[config.mk]
export PLATFORM = asap7
export DESIGN_NAME = mc_main_ctrl
export DESIGN_NICKNAME = d
export VERILOG_FILES = /design/src/rtl/mc_ctrl_pkg.sv /design/src/rtl/mc_out_decode.sv /design/src/rtl/mc_main_ctrl.sv
export SDC_FILE = /design/constraint.sdc
export NUM_CORES = 1
export LEC_CHECK = 0
export ABC_AREA = 1
export BUFFER_PORTS_ARGS = -buffer_cell BUFx2_ASAP7_75t_R
export CAP_MARGIN = 30
export CORE_MARGIN = 1.5
export CORE_UTILIZATION = 30
export CORNER = TC
export DETAILED_ROUTE_END_ITERATION = 8
export PLACE_DENSITY_LB_ADDON = 0.3
export SYNTH_ARGS = -nofsm -noshare
export SYNTH_HDL_FRONTEND = slang
export SYNTH_SLANG_ARGS = --single-unit
[constraint.sdc]
# times in ps, capacitances in fF
create_clock -name clk -period 200 [get_ports clk]
set_input_delay 20 -clock clk [delete_from_list [all_inputs] [get_ports clk]]
set_output_delay 20 -clock clk [all_outputs]
set_load 5 [all_outputs]
[src/rtl/mc_ctrl_pkg.sv]
// Shared constants and types for the multicycle MIPS main control FSM.
// The ALU-control decoder imports the ALUOP_* values from here as well.
package mc_ctrl_pkg;

   localparam int OP_W    = 6;
   localparam int STATE_W = 4;

   typedef enum logic [STATE_W-1:0] {
      FETCH    = 4'd0,
      DECODE   = 4'd1,
      MEMADR   = 4'd2,
      MEMREAD  = 4'd3,
      MEMWB    = 4'd4,
      MEMWRITE = 4'd5,
      EXECUTE  = 4'd6,
      ALUWB    = 4'd7,
      BRANCH   = 4'd8,
      ADDIEX   = 4'd9,
      ADDIWB   = 4'd10,
      JUMP     = 4'd11
   } state_t;

   localparam logic [OP_W-1:0] OP_RTYPE = 6'b000000;
   localparam logic [OP_W-1:0] OP_LW    = 6'b100011;
   localparam logic [OP_W-1:0] OP_SW    = 6'b101011;
   localparam logic [OP_W-1:0] OP_BEQ   = 6'b000100;
   localparam logic [OP_W-1:0] OP_ADDI  = 6'b001000;
   localparam logic [OP_W-1:0] OP_J     = 6'b000010;

   localparam logic [1:0] ALUOP_ADD   = 2'b00;
   localparam logic [1:0] ALUOP_SUB   = 2'b01;
   localparam logic [1:0] ALUOP_RTYPE = 2'b10;
   localparam logic [1:0] ALUOP_ADDI  = 2'b11;

   localparam logic [1:0] ALU_SRC_B_REG     = 2'b00;
   localparam logic [1:0] ALU_SRC_B_FOUR    = 2'b01;
   localparam logic [1:0] ALU_SRC_B_IMM     = 2'b10;
   localparam logic [1:0] ALU_SRC_B_IMM_SH2 = 2'b11;

   localparam logic [1:0] PC_SRC_ALU    = 2'b00;
   localparam logic [1:0] PC_SRC_ALUOUT = 2'b01;
   localparam logic [1:0] PC_SRC_JUMP   = 2'b10;

   // Full control word for one state; pc_write and branch are merged into pc_en by the top.
   typedef struct packed {
      logic       pc_write;
      logic       branch;
      logic       i_or_d;
      logic       mem_read;
      logic       mem_write;
      logic       ir_write;
      logic       reg_dst;
      logic       mem_to_reg;
      logic       reg_write;
      logic       alu_src_a;
      logic [1:0] alu_src_b;
      logic [1:0] pc_src;
      logic [1:0] alu_op;
   } ctrl_t;

   function automatic logic is_legal_op(input logic [OP_W-1:0] op);
      return (op == OP_RTYPE) || (op == OP_LW) || (op == OP_SW) ||
             (op == OP_BEQ) || (op == OP_ADDI) || (op == OP_J);
   endfunction

endpackage

[src/rtl/mc_out_decode.sv]
// Combinational state -> control-word decode for the main control FSM.
// Only FETCH looks at mem_ready: IR and PC load once the instruction word arrives.
module mc_out_decode
   import mc_ctrl_pkg::*;
(
   input  state_t state,
   input  logic   mem_ready,
   output ctrl_t  ctrl
);

   always_comb begin
      ctrl = '0;
      case (state)
         FETCH: begin
            ctrl.mem_read  = 1'b1;
            ctrl.ir_write  = mem_ready;
            ctrl.pc_write  = mem_ready;
            ctrl.alu_src_b = ALU_SRC_B_FOUR;
            ctrl.alu_op    = ALUOP_ADD;
         end
         DECODE: begin
            ctrl.alu_src_b = ALU_SRC_B_IMM_SH2;
            ctrl.alu_op    = ALUOP_ADD;
         end
         MEMADR: begin
            ctrl.alu_src_a = 1'b1;
            ctrl.alu_src_b = ALU_SRC_B_IMM;
            ctrl.alu_op    = ALUOP_ADD;
         end
         MEMREAD: begin
            ctrl.mem_read = 1'b1;
            ctrl.i_or_d   = 1'b1;
         end
         MEMWB: begin
            ctrl.reg_write  = 1'b1;
            ctrl.mem_to_reg = 1'b1;
         end
         MEMWRITE: begin
            ctrl.mem_write = 1'b1;
            ctrl.i_or_d    = 1'b1;
         end
         EXECUTE: begin
            ctrl.alu_src_a = 1'b1;
            ctrl.alu_src_b = ALU_SRC_B_REG;
            ctrl.alu_op    = ALUOP_RTYPE;
         end
         ALUWB: begin
            ctrl.reg_write = 1'b1;
            ctrl.reg_dst   = 1'b1;
         end
         BRANCH: begin
            ctrl.alu_src_a = 1'b1;
            ctrl.alu_src_b = ALU_SRC_B_REG;
            ctrl.alu_op    = ALUOP_SUB;
            ctrl.branch    = 1'b1;
            ctrl.pc_src    = PC_SRC_ALUOUT;
         end
         ADDIEX: begin
            ctrl.alu_src_a = 1'b1;
            ctrl.alu_src_b = ALU_SRC_B_IMM;
            ctrl.alu_op    = ALUOP_ADDI;
         end
         ADDIWB: begin
            ctrl.reg_write = 1'b1;
         end
         JUMP: begin
            ctrl.pc_write = 1'b1;
            ctrl.pc_src   = PC_SRC_JUMP;
         end
         default: ctrl = '0;
      endcase
   end

endmodule

[src/rtl/mc_main_ctrl.sv]
// Multicycle MIPS main control FSM: state register, next-state logic, reset gating of
// the decoded control word, pc_en and the illegal-opcode pulse.
module mc_main_ctrl
   import mc_ctrl_pkg::*;
(
   input  logic               clk,
   input  logic               rst,
   input  logic [OP_W-1:0]    opcode,
   input  logic               zero,
   input  logic               mem_ready,
   output logic               pc_en,
   output logic               i_or_d,
   output logic               mem_read,
   output logic               mem_write,
   output logic               ir_write,
   output logic               reg_dst,
   output logic               mem_to_reg,
   output logic               reg_write,
   output logic               alu_src_a,
   output logic [1:0]         alu_src_b,
   output logic [1:0]         pc_src,
   output logic [1:0]         Alu_op,
   output logic               illegal_op,
   output logic [STATE_W-1:0] state_o
);

   state_t state;
   state_t next_state;
   ctrl_t  dec;
   ctrl_t  ctl;

   always_ff @(posedge clk) begin
      if (rst) state <= FETCH;
      else     state <= next_state;
   end

   // Memory handshake: a request (mem_read/mem_write) is held constant while in FETCH,
   // MEMREAD or MEMWRITE; the transfer completes in the cycle mem_ready=1 and the FSM
   // leaves the wait state on that edge.
   always_comb begin
      next_state = FETCH;
      case (state)
         FETCH:    next_state = mem_ready ? DECODE : FETCH;
         DECODE: begin
            case (opcode)
               OP_LW, OP_SW: next_state = MEMADR;
               OP_RTYPE:     next_state = EXECUTE;
               OP_BEQ:       next_state = BRANCH;
               OP_ADDI:      next_state = ADDIEX;
               OP_J:         next_state = JUMP;
               default:      next_state = FETCH;
            endcase
         end
         MEMADR:   next_state = (opcode == OP_SW) ? MEMWRITE : MEMREAD;
         MEMREAD:  next_state = mem_ready ? MEMWB : MEMREAD;
         MEMWRITE: next_state = mem_ready ? FETCH : MEMWRITE;
         EXECUTE:  next_state = ALUWB;
         ADDIEX:   next_state = ADDIWB;
         default:  next_state = FETCH;
      endcase
   end

   mc_out_decode u_out_decode (
      .state     (state),
      .mem_ready (mem_ready),
      .ctrl      (dec)
   );

   // Reset suppresses every control output so an aborted instruction cannot write anything.
   always_comb begin
      ctl        = rst ? '0 : dec;
      pc_en      = ctl.pc_write | (ctl.branch & zero);
      i_or_d     = ctl.i_or_d;
      mem_read   = ctl.mem_read;
      mem_write  = ctl.mem_write;
      ir_write   = ctl.ir_write;
      reg_dst    = ctl.reg_dst;
      mem_to_reg = ctl.mem_to_reg;
      reg_write  = ctl.reg_write;
      alu_src_a  = ctl.alu_src_a;
      alu_src_b  = ctl.alu_src_b;
      pc_src     = ctl.pc_src;
      Alu_op     = ctl.alu_op;
      illegal_op = !rst && (state == DECODE) && !is_legal_op(opcode);
   end

   assign state_o = state;

endmodule

## Word level (Yosys, flattened, before mapping)

Cells that the tools add are included.

| storage, ports and cells | value |
|---|---|
| bits in registers | 4 |
| input port bits | 10 |
| logic and storage cells | 56 |

| operators by class | value |
|---|---|
| reduce and logical (&&, ||, !) cells | 17 |
| muxes and demuxes | 20 |
| eq/ne operators | 16 |
| bitwise operators | 2 |

Operators with widths:

| cell | number |
|---|---|
| 4-bit case mux with 7 select lines | 1 |
| 4-bit case mux with 5 select lines | 1 |
| 4-bit by 3-bit equality test with 1-bit output (second input constant) | 4 |
| 4-bit equality test (second input constant) | 4 |
| 16-bit two-way mux | 1 |
| 6-bit equality test (second input constant) | 2 |
| 2-bit case mux with 3 select lines | 2 |
| 1-bit two-way mux | 10 |
| 3-bit two-way mux | 3 |
| 4-bit by 2-bit equality test with 1-bit output (second input constant) | 2 |
| 2-bit OR reduction | 4 |
| 6-bit by 2-bit equality test with 1-bit output (second input constant) | 1 |
| 6-bit by 3-bit equality test with 1-bit output (second input constant) | 1 |
| 6-bit by 4-bit equality test with 1-bit output (second input constant) | 1 |
| 6-bit zero test | 1 |
| 1-bit logical OR | 5 |
| 4-bit by 1-bit equality test with 1-bit output (second input constant) | 1 |
| 4-bit zero test | 1 |
| 2-bit case mux with 2 select lines | 1 |
| 4-bit OR reduction | 1 |
| 3-bit OR reduction | 1 |
| 1-bit logical AND | 2 |
| 1-bit zero test | 2 |
| 1-bit case mux with 2 select lines | 1 |
| other kinds (2) | 2 |

## Logic depth before layout (Yosys ltp)

Gate-level depths: netlist (run 1).

| depth | value |
|---|---|
| depth after elaboration | 8 |
| mapped depth | 8 |
| depth with buffers taken out | 7 |

## By module

From an unflattened synthesis (run 1), not the netlist that was laid out.

| second synthesis, totals | value |
|---|---|
| cell total of the unflattened synthesis | 125 |
| area, all modules | 12.976 sq um |

By module, submodules not included:

| module | instances | area an instance (sq um) | cells an instance |
|---|---|---|---|
| mc_main_ctrl | 1 | 9.215 | 87 |
| mc_out_decode | 1 | 3.762 | 38 |

## Worst setup path after synthesis (run 1)

Ideal clock, no wire load.

| timing | value |
|---|---|
| path kind | register -> output |
| start point | register state[3], in the netlist state_o[3] |
| end point | output pc_en |
| cell stages (with the launch flop) | 7 |
| path slack | -39.9 ps |
| required time | 180.0 ps |
| arrival | 219.9 ps |
| buffers on the path | 0 |
| path through | DFFHQNx1 -> INVx3 -> NAND2x2 -> NOR2x1 -> AND3x2 -> NAND2x1 -> NAND2x1 |

| between the ends | value |
|---|---|
| cells in the longest elaborated chain, start to end | 5 |
| elaborated cells between the ends (all ways) | 8 |
| those cells by class | 2 x eq/ne; 3 x mux; 2 x bitwise; 1 x reduce/logical |

Ends and longest elaborated chain:

| item | line | source |
|---|---|---|
| from (decl) | mc_main_ctrl.sv:27 | `state_t state;` |
| from (signal assigned) | mc_main_ctrl.sv:34 | `else state <= next_state;` |
| 4-bit equality test | mc_out_decode.sv:13 | `case (state)` |
| 1-bit two-way mux | mc_out_decode.sv:13 |  |
| 16-bit two-way mux * | mc_main_ctrl.sv:71 | `ctl = rst ? '0 : dec;` |
| 1-bit AND | mc_main_ctrl.sv:72 | `pc_en = ctl.pc_write \| (ctl.branch & zero);` |
| 1-bit OR * | mc_main_ctrl.sv:72 |  |
| to (decl) | mc_main_ctrl.sv:11 | `output logic pc_en,` |

Mark *: on every way between the ends. The rest lies on a longest branch, timed or not.

## Worst setup path in the final report (run 1)

| timing | value |
|---|---|
| start point | register state[0], in the netlist state_o[0] |
| end point | output pc_en |

The elaborated chain is that of the path after synthesis.

==> flow_summary.ini, run 1 <==
[timing]
finalHoldViolCount = 0
setup_slack_ps = -56.9
setup_viol = 21
tightest_slew_ps = 51.5
relSlewSlack = 0.839
fin_crit_sh = 1.28
fmax_ghz = 3.89
setup_tns_ps = -823
finClkSkew_ps = 1.47
post-route-min-period_ps = 257
finalMaxSlewViolations = 0
rsz0062_at_grt = yes

[logic_synthesis]
syn-cell-area_um2 = 10.5
yosysWarnings = 1
synthDistinctLibCells = 22
syn_inst = 103
synth-seq-cells = 4
syn_area_per_cell_um2 = 0.101
synth_fp_nets = 113
yosysSeqAreaShare = 0.112

[floorplan]
io_pins = 30
die_h_um = 8.90
dieWidth_um = 8.90
rows = 21
dieArea_um2 = 79.3
core_um2 = 33.4
start_util = 0.313

[pwr]
irDropWorstVdd_mv = 3.56
power.density_nw_per_um2 = 6030
leakagePower_nw = 25.3

[clocking]
worstSkewPairLatency_ps = 35
path_clk_slew_ps = 10
root_buffer = BUFx2
clockBufferDepth = 2
numCtsBuffers = 3
h-tree-depth = 1
clock_sinks = 4
cts_tree = done

[final_layout]
layout.nets = 179
finalNonFillerCells = 209
largest_reg_flops = 4
syn_to_final_growth_pct = 85.9
diodes = 0
layout-drive-gt1-share = 0.653
fillers = 181

[detailed_routing]
finalWirelength_um = 271
vias = 1030
viasPerCell = 4.93
ant_nets = 0
dr.pass1.iters = 1
drc = 0
wl_per_cell_um = 1.30
drtIter0Drc = 0

[placement]
hpwl_um = 229
dp_cells = 191
gp_congestion = 0.480
port_buffers = 29

[setup_path]
arrival_ps = 237
worst_ep_required_time_ps = 180
critPathKind = flip-flop to output port
end_kind = output port
start_kind = flip-flop
critPathMaxFanout = 4

[global_route]
grt_use_total = 0.0425
grt_overflow = 0
grt_pass1_wl_um = 430
grt_max_degree = 7
grt_pass1_vias = 1011

[hold_path]
hold_class = input port to flip-flop

[outcome]
violations = setup timing
status = finished, violations left

[flow_run]
cap_violations = 0
-- power breakdown --
| group | total, mW | leakage, nW | internal [mW] | switching [mW] |
|---|---|---|---|---|
| clock | 0.0244 | 0.205 | 0.0151 | 0.00934 |
| combinational | 0.0651 | 24.1 | 0.0313 | 0.0338 |
| sequential | 0.0277 | 0.993 | 0.0254 | 0.00229 |
| total | 0.117 | 25.3 | 0.0717 | 0.0455 |
-- metal layers --
| layer | wire, um | vias up | global-route usage |
|---|---|---|---|
| M7 | 0 | - | 0 |
| M6 | 0 | 0 | 0 |
| M5 | 7 | 0 | 0.0172 |
| M4 | 21 | 8 | 0.0136 |
| M3 | 133 | 38 | 0.0900 |
| M2 | 108 | 537 | 0.0846 |
| M1 | - | 447 | - |
-- synth_stat cells (all sizes together) --
master / number / area, um^2
INV: 17 / 0.948
OA211: 1 / 0.117
AND3: 4 / 0.379
DFFHQN: 4 / 1.17
AO21: 5 / 0.452
OAI21: 4 / 0.467
NOR2: 32 / 3.03
NAND3: 3 / 0.481
AND2: 6 / 0.525
OR3: 3 / 0.262
OA21: 2 / 0.204
AOI21: 5 / 0.583
NAND2: 16 / 1.57
BUF: 1 / 0.262
-- worst paths after layout --
kind                          from  depth (start not counted)  slack (ps)               endpoint
max          state_o[0]$_SDFF_PP0_                          7         -57                  pc_en
min                            rst                          3          33  state_o[1]$_SDFF_PP0_
max reg2reg  state_o[0]$_SDFF_PP0_                          8         -40  state_o[0]$_SDFF_PP0_
min reg2reg  state_o[3]$_SDFF_PP0_                          4         103  state_o[3]$_SDFF_PP0_
-- cell type report --
cell class	count	area, um^2	share of cell area
Clock buffer	3	0.219	0.0113
Inverter	17	1.02	0.0525
Multi-Input combinational cell	81	9.16	0.471
Sequential cell	4	1.20	0.0615
Tap cell	42	1.22	0.0630
Timing Repair Buffer	62	6.62	0.341
-- layout by cell type, fill, tap and decap left out, types with 4 or more instances in the layout --
master,count
AOI21x1,5
BUFx2,15
BUFx3,26
BUFx6f,23
INVx1,9
NAND2x1,9
NAND2x2,7
NOR2x1,21
NOR2x2,11
OAI21x1,4
-- per-stage QoR --
| step | power (mW) | util | area, um^2 | setup slack, ps | hold slack, ps |
|---|---|---|---|---|---|
| 2_1_floorplan | 0.0610 | - | 11.1 | -25.7 | 32.1 |
| 3_5_place_dp | 0.0797 | 0.476 | 15.9 | -24.1 | 64.1 |
| 3_3_place_gp | 0.0796 | 0.476 | 15.9 | -23.7 | 63.7 |
| 5_1_grt | 0.122 | 0.582 | 19.4 | -66.8 | 32.5 |
| 4_1_cts | 0.112 | 0.543 | 18.1 | -60.5 | 32.1 |
| 6_report | 0.117 | 0.582 | 19.4 | -56.9 | 32.9 |
-- worst max-delay path, stage by stage (launching register included) --
cell and delay (ps):
DFFHQNx2 78, BUFx6f 29, NOR2x2 11, BUFx3 18
AND2x4 20, NOR2x2 12, NAND2x2 13, BUFx6f 19
-- repair_timing --
action                                  in CTS  in global routing
resized for setup                           50                 12
pin swaps                                   14                 10
endpoints found under the setup margin      21                 21
hold buffers                                 0                  0
setup buffers                                6                  9
-- cells by family after synthesis --
| family | Yosys count | share of synthesized area |
|---|---|---|
| and+or+nand+nor | 64 | 0.598 |
| buffers and inverters | 18 | 0.116 |
| AOI/OAI and AO/OA | 17 | 0.174 |
| DFF | 4 | 0.112 |
Power figures use the tool's default switching activity.
==> inputs of run 2 (changes only) <==
==> constraint.sdc (replaced) <==
# times in ps, capacitances in fF
create_clock -name clk -period 320 [get_ports clk]
set_input_delay 32 -clock clk [delete_from_list [all_inputs] [get_ports clk]]
set_output_delay 32 -clock clk [all_outputs]
set_load 5 [all_outputs]
==> run 2 against run 1 <==
The flow now finishes without violations. Worst hold slack improved by 12 ps. Wire length fell by 18%. Core utilization fell by 17 points. Via count fell by 18%. Setup slack improved by 80 ps. Critical path depth fell by 1. First-iteration DRC count rose by 4. Sequential share of layout area rose by 2.3 points. Clock power fell by 40%. Register-to-register slack improved by 130 ps. Count of clock-buffer cells in the layout did not move. Critical endpoint unchanged. Highest routed layer unchanged.
==> flow_summary.ini, run 2 (synthesis results as in run 1) <==
[timing]
fmax_ghz = 3.36
finClkSkew_ps = 1.23
post-route-min-period_ps = 297
setup_tns_ps = 0
rsz0062_at_grt = no
tightest_slew_ps = 96.6
relSlewSlack = 0.698
finalMaxSlewViolations = 0
fin_crit_sh = 0.929
finalHoldViolCount = 0
timing.hold.ws_ps = 44.9
setup_viol = 0

[clocking]
h-tree-depth = 1
clock_sinks = 4
postCtsSetupRepairBufs = 0
worstSkewPairLatency_ps = 34
ctsHoldBuffers = 0
cts_tree = done
root_buffer = BUFx2
path_clk_slew_ps = 9
cts_resized = 0
clockBufferDepth = 2
numCtsBuffers = 3

[setup_path]
crit_family = simple AND/OR/NAND/NOR gates
start_kind = flip-flop
reg2reg_depth = 7
path_depth = 6
critical-path-max-stage-delay_ps = 90
path_buf_inv = 1
arrival_ps = 265
critPathKind = flip-flop to output port
critPathMaxFanout = 7
end_kind = output port
worst_ep_required_time_ps = 288
slowest_stage = DFFHQNx1
path_cells = NAND2x1 -> NOR2x1 -> AND3x2 -> NOR2x1 -> NAND2x1 -> BUFx2

[floorplan]
dieArea_um2 = 79.3
die_h_um = 8.90
start_util = 0.313
core_um2 = 33.4
io_pins = 30
dieWidth_um = 8.90
rows = 21

[pwr]
irDropWorstVdd_mv = 3.29
p_total_mw = 0.0581
power.density_nw_per_um2 = 4220
leakagePower_nw = 12.6

[outcome]
status = complete, no violations

[global_route]
grt_pass1_wl_um = 374
grt_overflow = 0
grt_pass1_vias = 824
grt_use_total = 0.0359
grt_max_degree = 8

[hold_path]
holdPathStages = 3
hold_class = input port to flip-flop

[detailed_routing]
viasPerCell = 4.82
wl_per_cell_um = 1.26
drtIter0Drc = 4
dr.pass1.iters = 2
ant_nets = 0
vias = 848
finalWirelength_um = 221
drc = 0

[placement]
dp_cells = 173
port_buffers = 29
hpwl_um = 211
gp_congestion = 0.470

[final_layout]
final_common_cell = BUFx2
final_cell_mix = 32 x BUFx2, 28 x NOR2x1, 13 x NAND2x1, 12 x INVx1, 6 x AND2x2
layout-drive-gt1-share = 0.418
finalNonFillerCells = 176
largest_reg_flops = 4
syn_to_final_growth_pct = 31.5
layout.nets = 146
diodes = 0

[flow_run]
cap_violations = 0
-- run 2: cell count changes in the layout (fill, tap and decap cells not counted), sizes merged --
| cell | previous run | this run |
|---|---|---|
| BUF | 65 | 32 |
-- run 2: routing by layer --
metal  wire length (um)  track usage  vias up
M7                    0            0        -
M6                    0            0        0
M5                    3      0.00593        0
M4                   26       0.0168        5
M3                   89       0.0656       38
M2                  102       0.0864      424
M1                    -            -      381
-- run 2: tightest hold or removal path, stage by stage --
cell and delay [ps]:
BUFx2 21, AO21x2 25, AOI21x1 11
-- run 2: per-stage QoR --
step | cell area [um^2] | utilization | setup slack (ps)
after floorplan | 10.5 | - | 68.1
after global placement | 13.5 | 0.405 | 63.5
after detailed placement | 13.5 | 0.405 | 59.8
after CTS | 13.7 | 0.412 | 22.5
after global routing | 13.7 | 0.412 | 13.3
final | 13.7 | 0.412 | 22.7
-- run 2: cell type report --
class | instances | area, um^2
Clock buffer | 3 | 0.219
Fill cell | 202 | 19.6
Inverter | 17 | 0.948
Multi-Input combinational cell | 81 | 8.08
Sequential cell | 4 | 1.17
Tap cell | 42 | 1.22
Timing Repair Buffer | 29 | 2.11
-- run 2: worst paths after layout --
| path | startpoint | endpoint | slack, ps |
|---|---|---|---|
| setup / recovery | state_o[1]$_SDFF_PP0_ | pc_en | 23 |
| hold / removal | rst | state_o[0]$_SDFF_PP0_ | 45 |
| setup reg to reg | state_o[1]$_SDFF_PP0_ | state_o[2]$_SDFF_PP0_ | 89 |
| hold reg to reg | state_o[3]$_SDFF_PP0_ | state_o[3]$_SDFF_PP0_ | 89 |
-- run 2: power by group --
part / internal (mW) / switching, mW
sequential: 0.0157 / 0.00152
combinational: 0.00912 / 0.0170
clock: 0.00940 / 0.00528
==> inputs of run 3 (changes only) <==
--- a/config.mk
+++ b/config.mk
@@ -8,11 +8,12 @@
 export ABC_AREA = 1
 export BUFFER_PORTS_ARGS = -buffer_cell BUFx2_ASAP7_75t_R
 export CAP_MARGIN = 30
-export CORE_MARGIN = 1.5
 export CORE_UTILIZATION = 30
 export CORNER = TC
 export DETAILED_ROUTE_END_ITERATION = 8
 export PLACE_DENSITY_LB_ADDON = 0.3
 export SYNTH_ARGS = -nofsm -noshare
 export SYNTH_HDL_FRONTEND = slang
+export SYNTH_HIERARCHICAL = 1
+export SYNTH_MINIMUM_KEEP_SIZE = 0
 export SYNTH_SLANG_ARGS = --single-unit
==> run 3 against run 2 <==
Global-route usage increased by 0.54 points. Wire length is 5.9% higher. Register-to-register slack gained 8 ps. Synthesized area is 24% higher. Power grew 9.2%. Setup slack got worse by 3.6 ps. Count of clock-buffer cells in the layout is the same. First-iteration DRC count down 100%. Sequential share of layout area is 1.4 points lower. Clock power about the same. Maximum frequency fell by 1.2%. Flip-flop and latch count stayed put. Critical endpoint is now illegal_op. Largest cell class unchanged.
==> flow_summary.ini, run 3 <==
[outcome]
status = complete, no violations

[detailed_routing]
drtIter0Drc = 0
wl_per_cell_um = 1.15
dr.pass1.iters = 1
maxUsedRoutingLayer = M5
routed-wl-m3_um = 120
viasPerCell = 5.03
vias = 1022
ant_nets = 0
drc = 0
finalWirelength_um = 234
wl_m4_um = 17
wl_m2_um = 90

[flow_run]
cap_violations = 0

[clocking]
path_clk_slew_ps = 9
cts_resized = 0
ctsHoldBuffers = 0
h-tree-depth = 1
worstSkewPairLatency_ps = 34
clockBufferDepth = 2
root_buffer = BUFx2
cts_tree = done
clock_sinks = 4
postCtsSetupRepairBufs = 0
numCtsBuffers = 3

[pwr]
switching_share = 0.417
power.density_nw_per_um2 = 3840
switchingPower_mw = 0.0264
leakagePower_nw = 16.1
intPower_mw = 0.0369
p_seq_frac = 0.266
clockPowerShare = 0.232
p_comb_frac = 0.503
irDropWorstVdd_mv = 0.912

[final_layout]
finalNonFillerCells = 203
final_cell_mix = 32 x BUFx2, 25 x AND2x2, 21 x NOR2x1, 12 x NAND2x1, 10 x AOI21x1
diodes = 0
layout.nets = 167
design_area_um2 = 16.5
seq_area_um2 = 1.17
final_common_cell = BUFx2
multi_input_area_um2 = 10.6
layout-drive-gt1-share = 0.529
largest_reg_flops = 4
fillers = 240
syn_to_final_growth_pct = 27.2

[logic_synthesis]
synthArstFlopShare = 0
yosysTopAreaCell = AND2x2
syn_inst = 125
synth_flop_cell = DFFHQNx1
synth-seq-cells = 4
syn-cell-area_um2 = 13.0
yosysSeqAreaShare = 0.0899
yosysMostFrequentCell = AND2x2
syn_area_per_cell_um2 = 0.104
synth_common_cells = 25 x AND2x2, 21 x NOR2x1, 12 x NAND2x1
synth_fp_nets = 135
yosysWarnings = 33
synth_top_area_frac = 0.169
netlist_top_cells_area = AND2x2 17%, NOR2x1 14%, DFFHQNx1 9.0%, AOI21x1 9.0%, NAND2x1 8.1%
synthDistinctLibCells = 23

[timing]
timing.hold.ws_ps = 31.0
relSlewSlack = 0.714
setup_slack_ps = 19.1
setup_viol = 0
post-route-min-period_ps = 301
rsz0062_at_grt = no
tightest_slew_ps = 91.4
fin_crit_sh = 0.940
finalMaxSlewViolations = 0
fmax_ghz = 3.32
finalHoldViolCount = 0
finClkSkew_ps = 1.05
setup_tns_ps = 0

[global_route]
grt_pass1_vias = 1037
grt_pass1_wl_um = 418
grt_use_total = 0.0413
grt_max_degree = 16
grt_overflow = 0

[placement]
dp_cells = 199
gp_congestion = 0.480
placed_area_um2 = 16.2
hpwl_um = 214
dp_slack_ps = 45.7
port_buffers = 29

[setup_path]
critPathKind = flip-flop to output port
end_kind = output port
critPathMaxFanout = 8
worst_ep_required_time_ps = 288
start_kind = flip-flop
arrival_ps = 269

[hold_path]
hold_class = input port to flip-flop

[floorplan]
io_pins = 30
dieArea_um2 = 73.5
rows = 24
core_um2 = 42.3
dieWidth_um = 8.58
start_util = 0.306
die_h_um = 8.58
[run 3: changes by cell type after synthesis, moves of 3 or more]
cell / previous run / this run
AND2x2: 6 / 25
AO21x1: 4 / 1
AOI21x1: 5 / 10
INVx1: 12 / 9
INVx2: 1 / 4
NAND2x2: 3 / 6
NOR2x1: 28 / 21
OAI21x1: 4 / 7
[run 3: stage by stage]
step | utilization | power (mW)
3_5_place_dp | 0.383 | 0.0492
6_report | 0.390 | 0.0634
5_1_grt | 0.390 | 0.0660
3_3_place_gp | 0.383 | 0.0489
4_1_cts | 0.388 | 0.0639
2_1_floorplan | - | 0.0424
[run 3: per-layer routing]
| metal | track usage | vias up |
|---|---|---|
| M4 | 0.0170 | 11 |
| M6 | 0 | 0 |
| M2 | 0.0843 | 524 |
| M5 | 0.00920 | 0 |
| M1 | - | 448 |
| M7 | 0 | - |
| M3 | 0.0878 | 39 |
[run 3: power groups by stage]
stage          Sequential [mW]  Clock, mW  Combinational, mW
2_1_floorplan           0.0171          0             0.0253
3_3_place_gp            0.0171          0             0.0318
3_5_place_dp            0.0172          0             0.0320
4_1_cts                 0.0169     0.0149             0.0321
5_1_grt                 0.0169     0.0158             0.0334
6_report                0.0169     0.0147             0.0319
[run 3: area by class of cell]
class,instances,area share
well taps,48,0.0848
multi-input cells,102,0.645
flip-flops and latches,4,0.0707
inverters,16,0.0530
repair buffers,30,0.133
clock buffers,3,0.0133
[run 3: worst paths after layout]
kind	endpoint	cells after the start	slack, ps	startpoint
max	illegal_op	6	19	state_o[0]$_SDFF_PP0_
min	state_o[3]$_SDFF_PP0_	3	31	rst
max reg2reg	state_o[2]$_SDFF_PP0_	6	96	state_o[1]$_SDFF_PP0_
min reg2reg	state_o[3]$_SDFF_PP0_	3	90	state_o[3]$_SDFF_PP0_
[run 3: kinds of logic (layout without fill, tap and decap cells)]
group           count (synthesis)  after routing  share of synthesized area
buf+inv                        19             49                     0.0899
simple gates                   80             80                      0.626
compound gates                 22             22                      0.194
flops                           4              4                     0.0899
[run 3: critical path, stage by stage, from the launching register on]
cell	delay [ps]
DFFHQNx1	75
INVx5	27
NAND2x1	25
OR3x1	40
OR2x2	29
NOR2x2	10
BUFx2	27
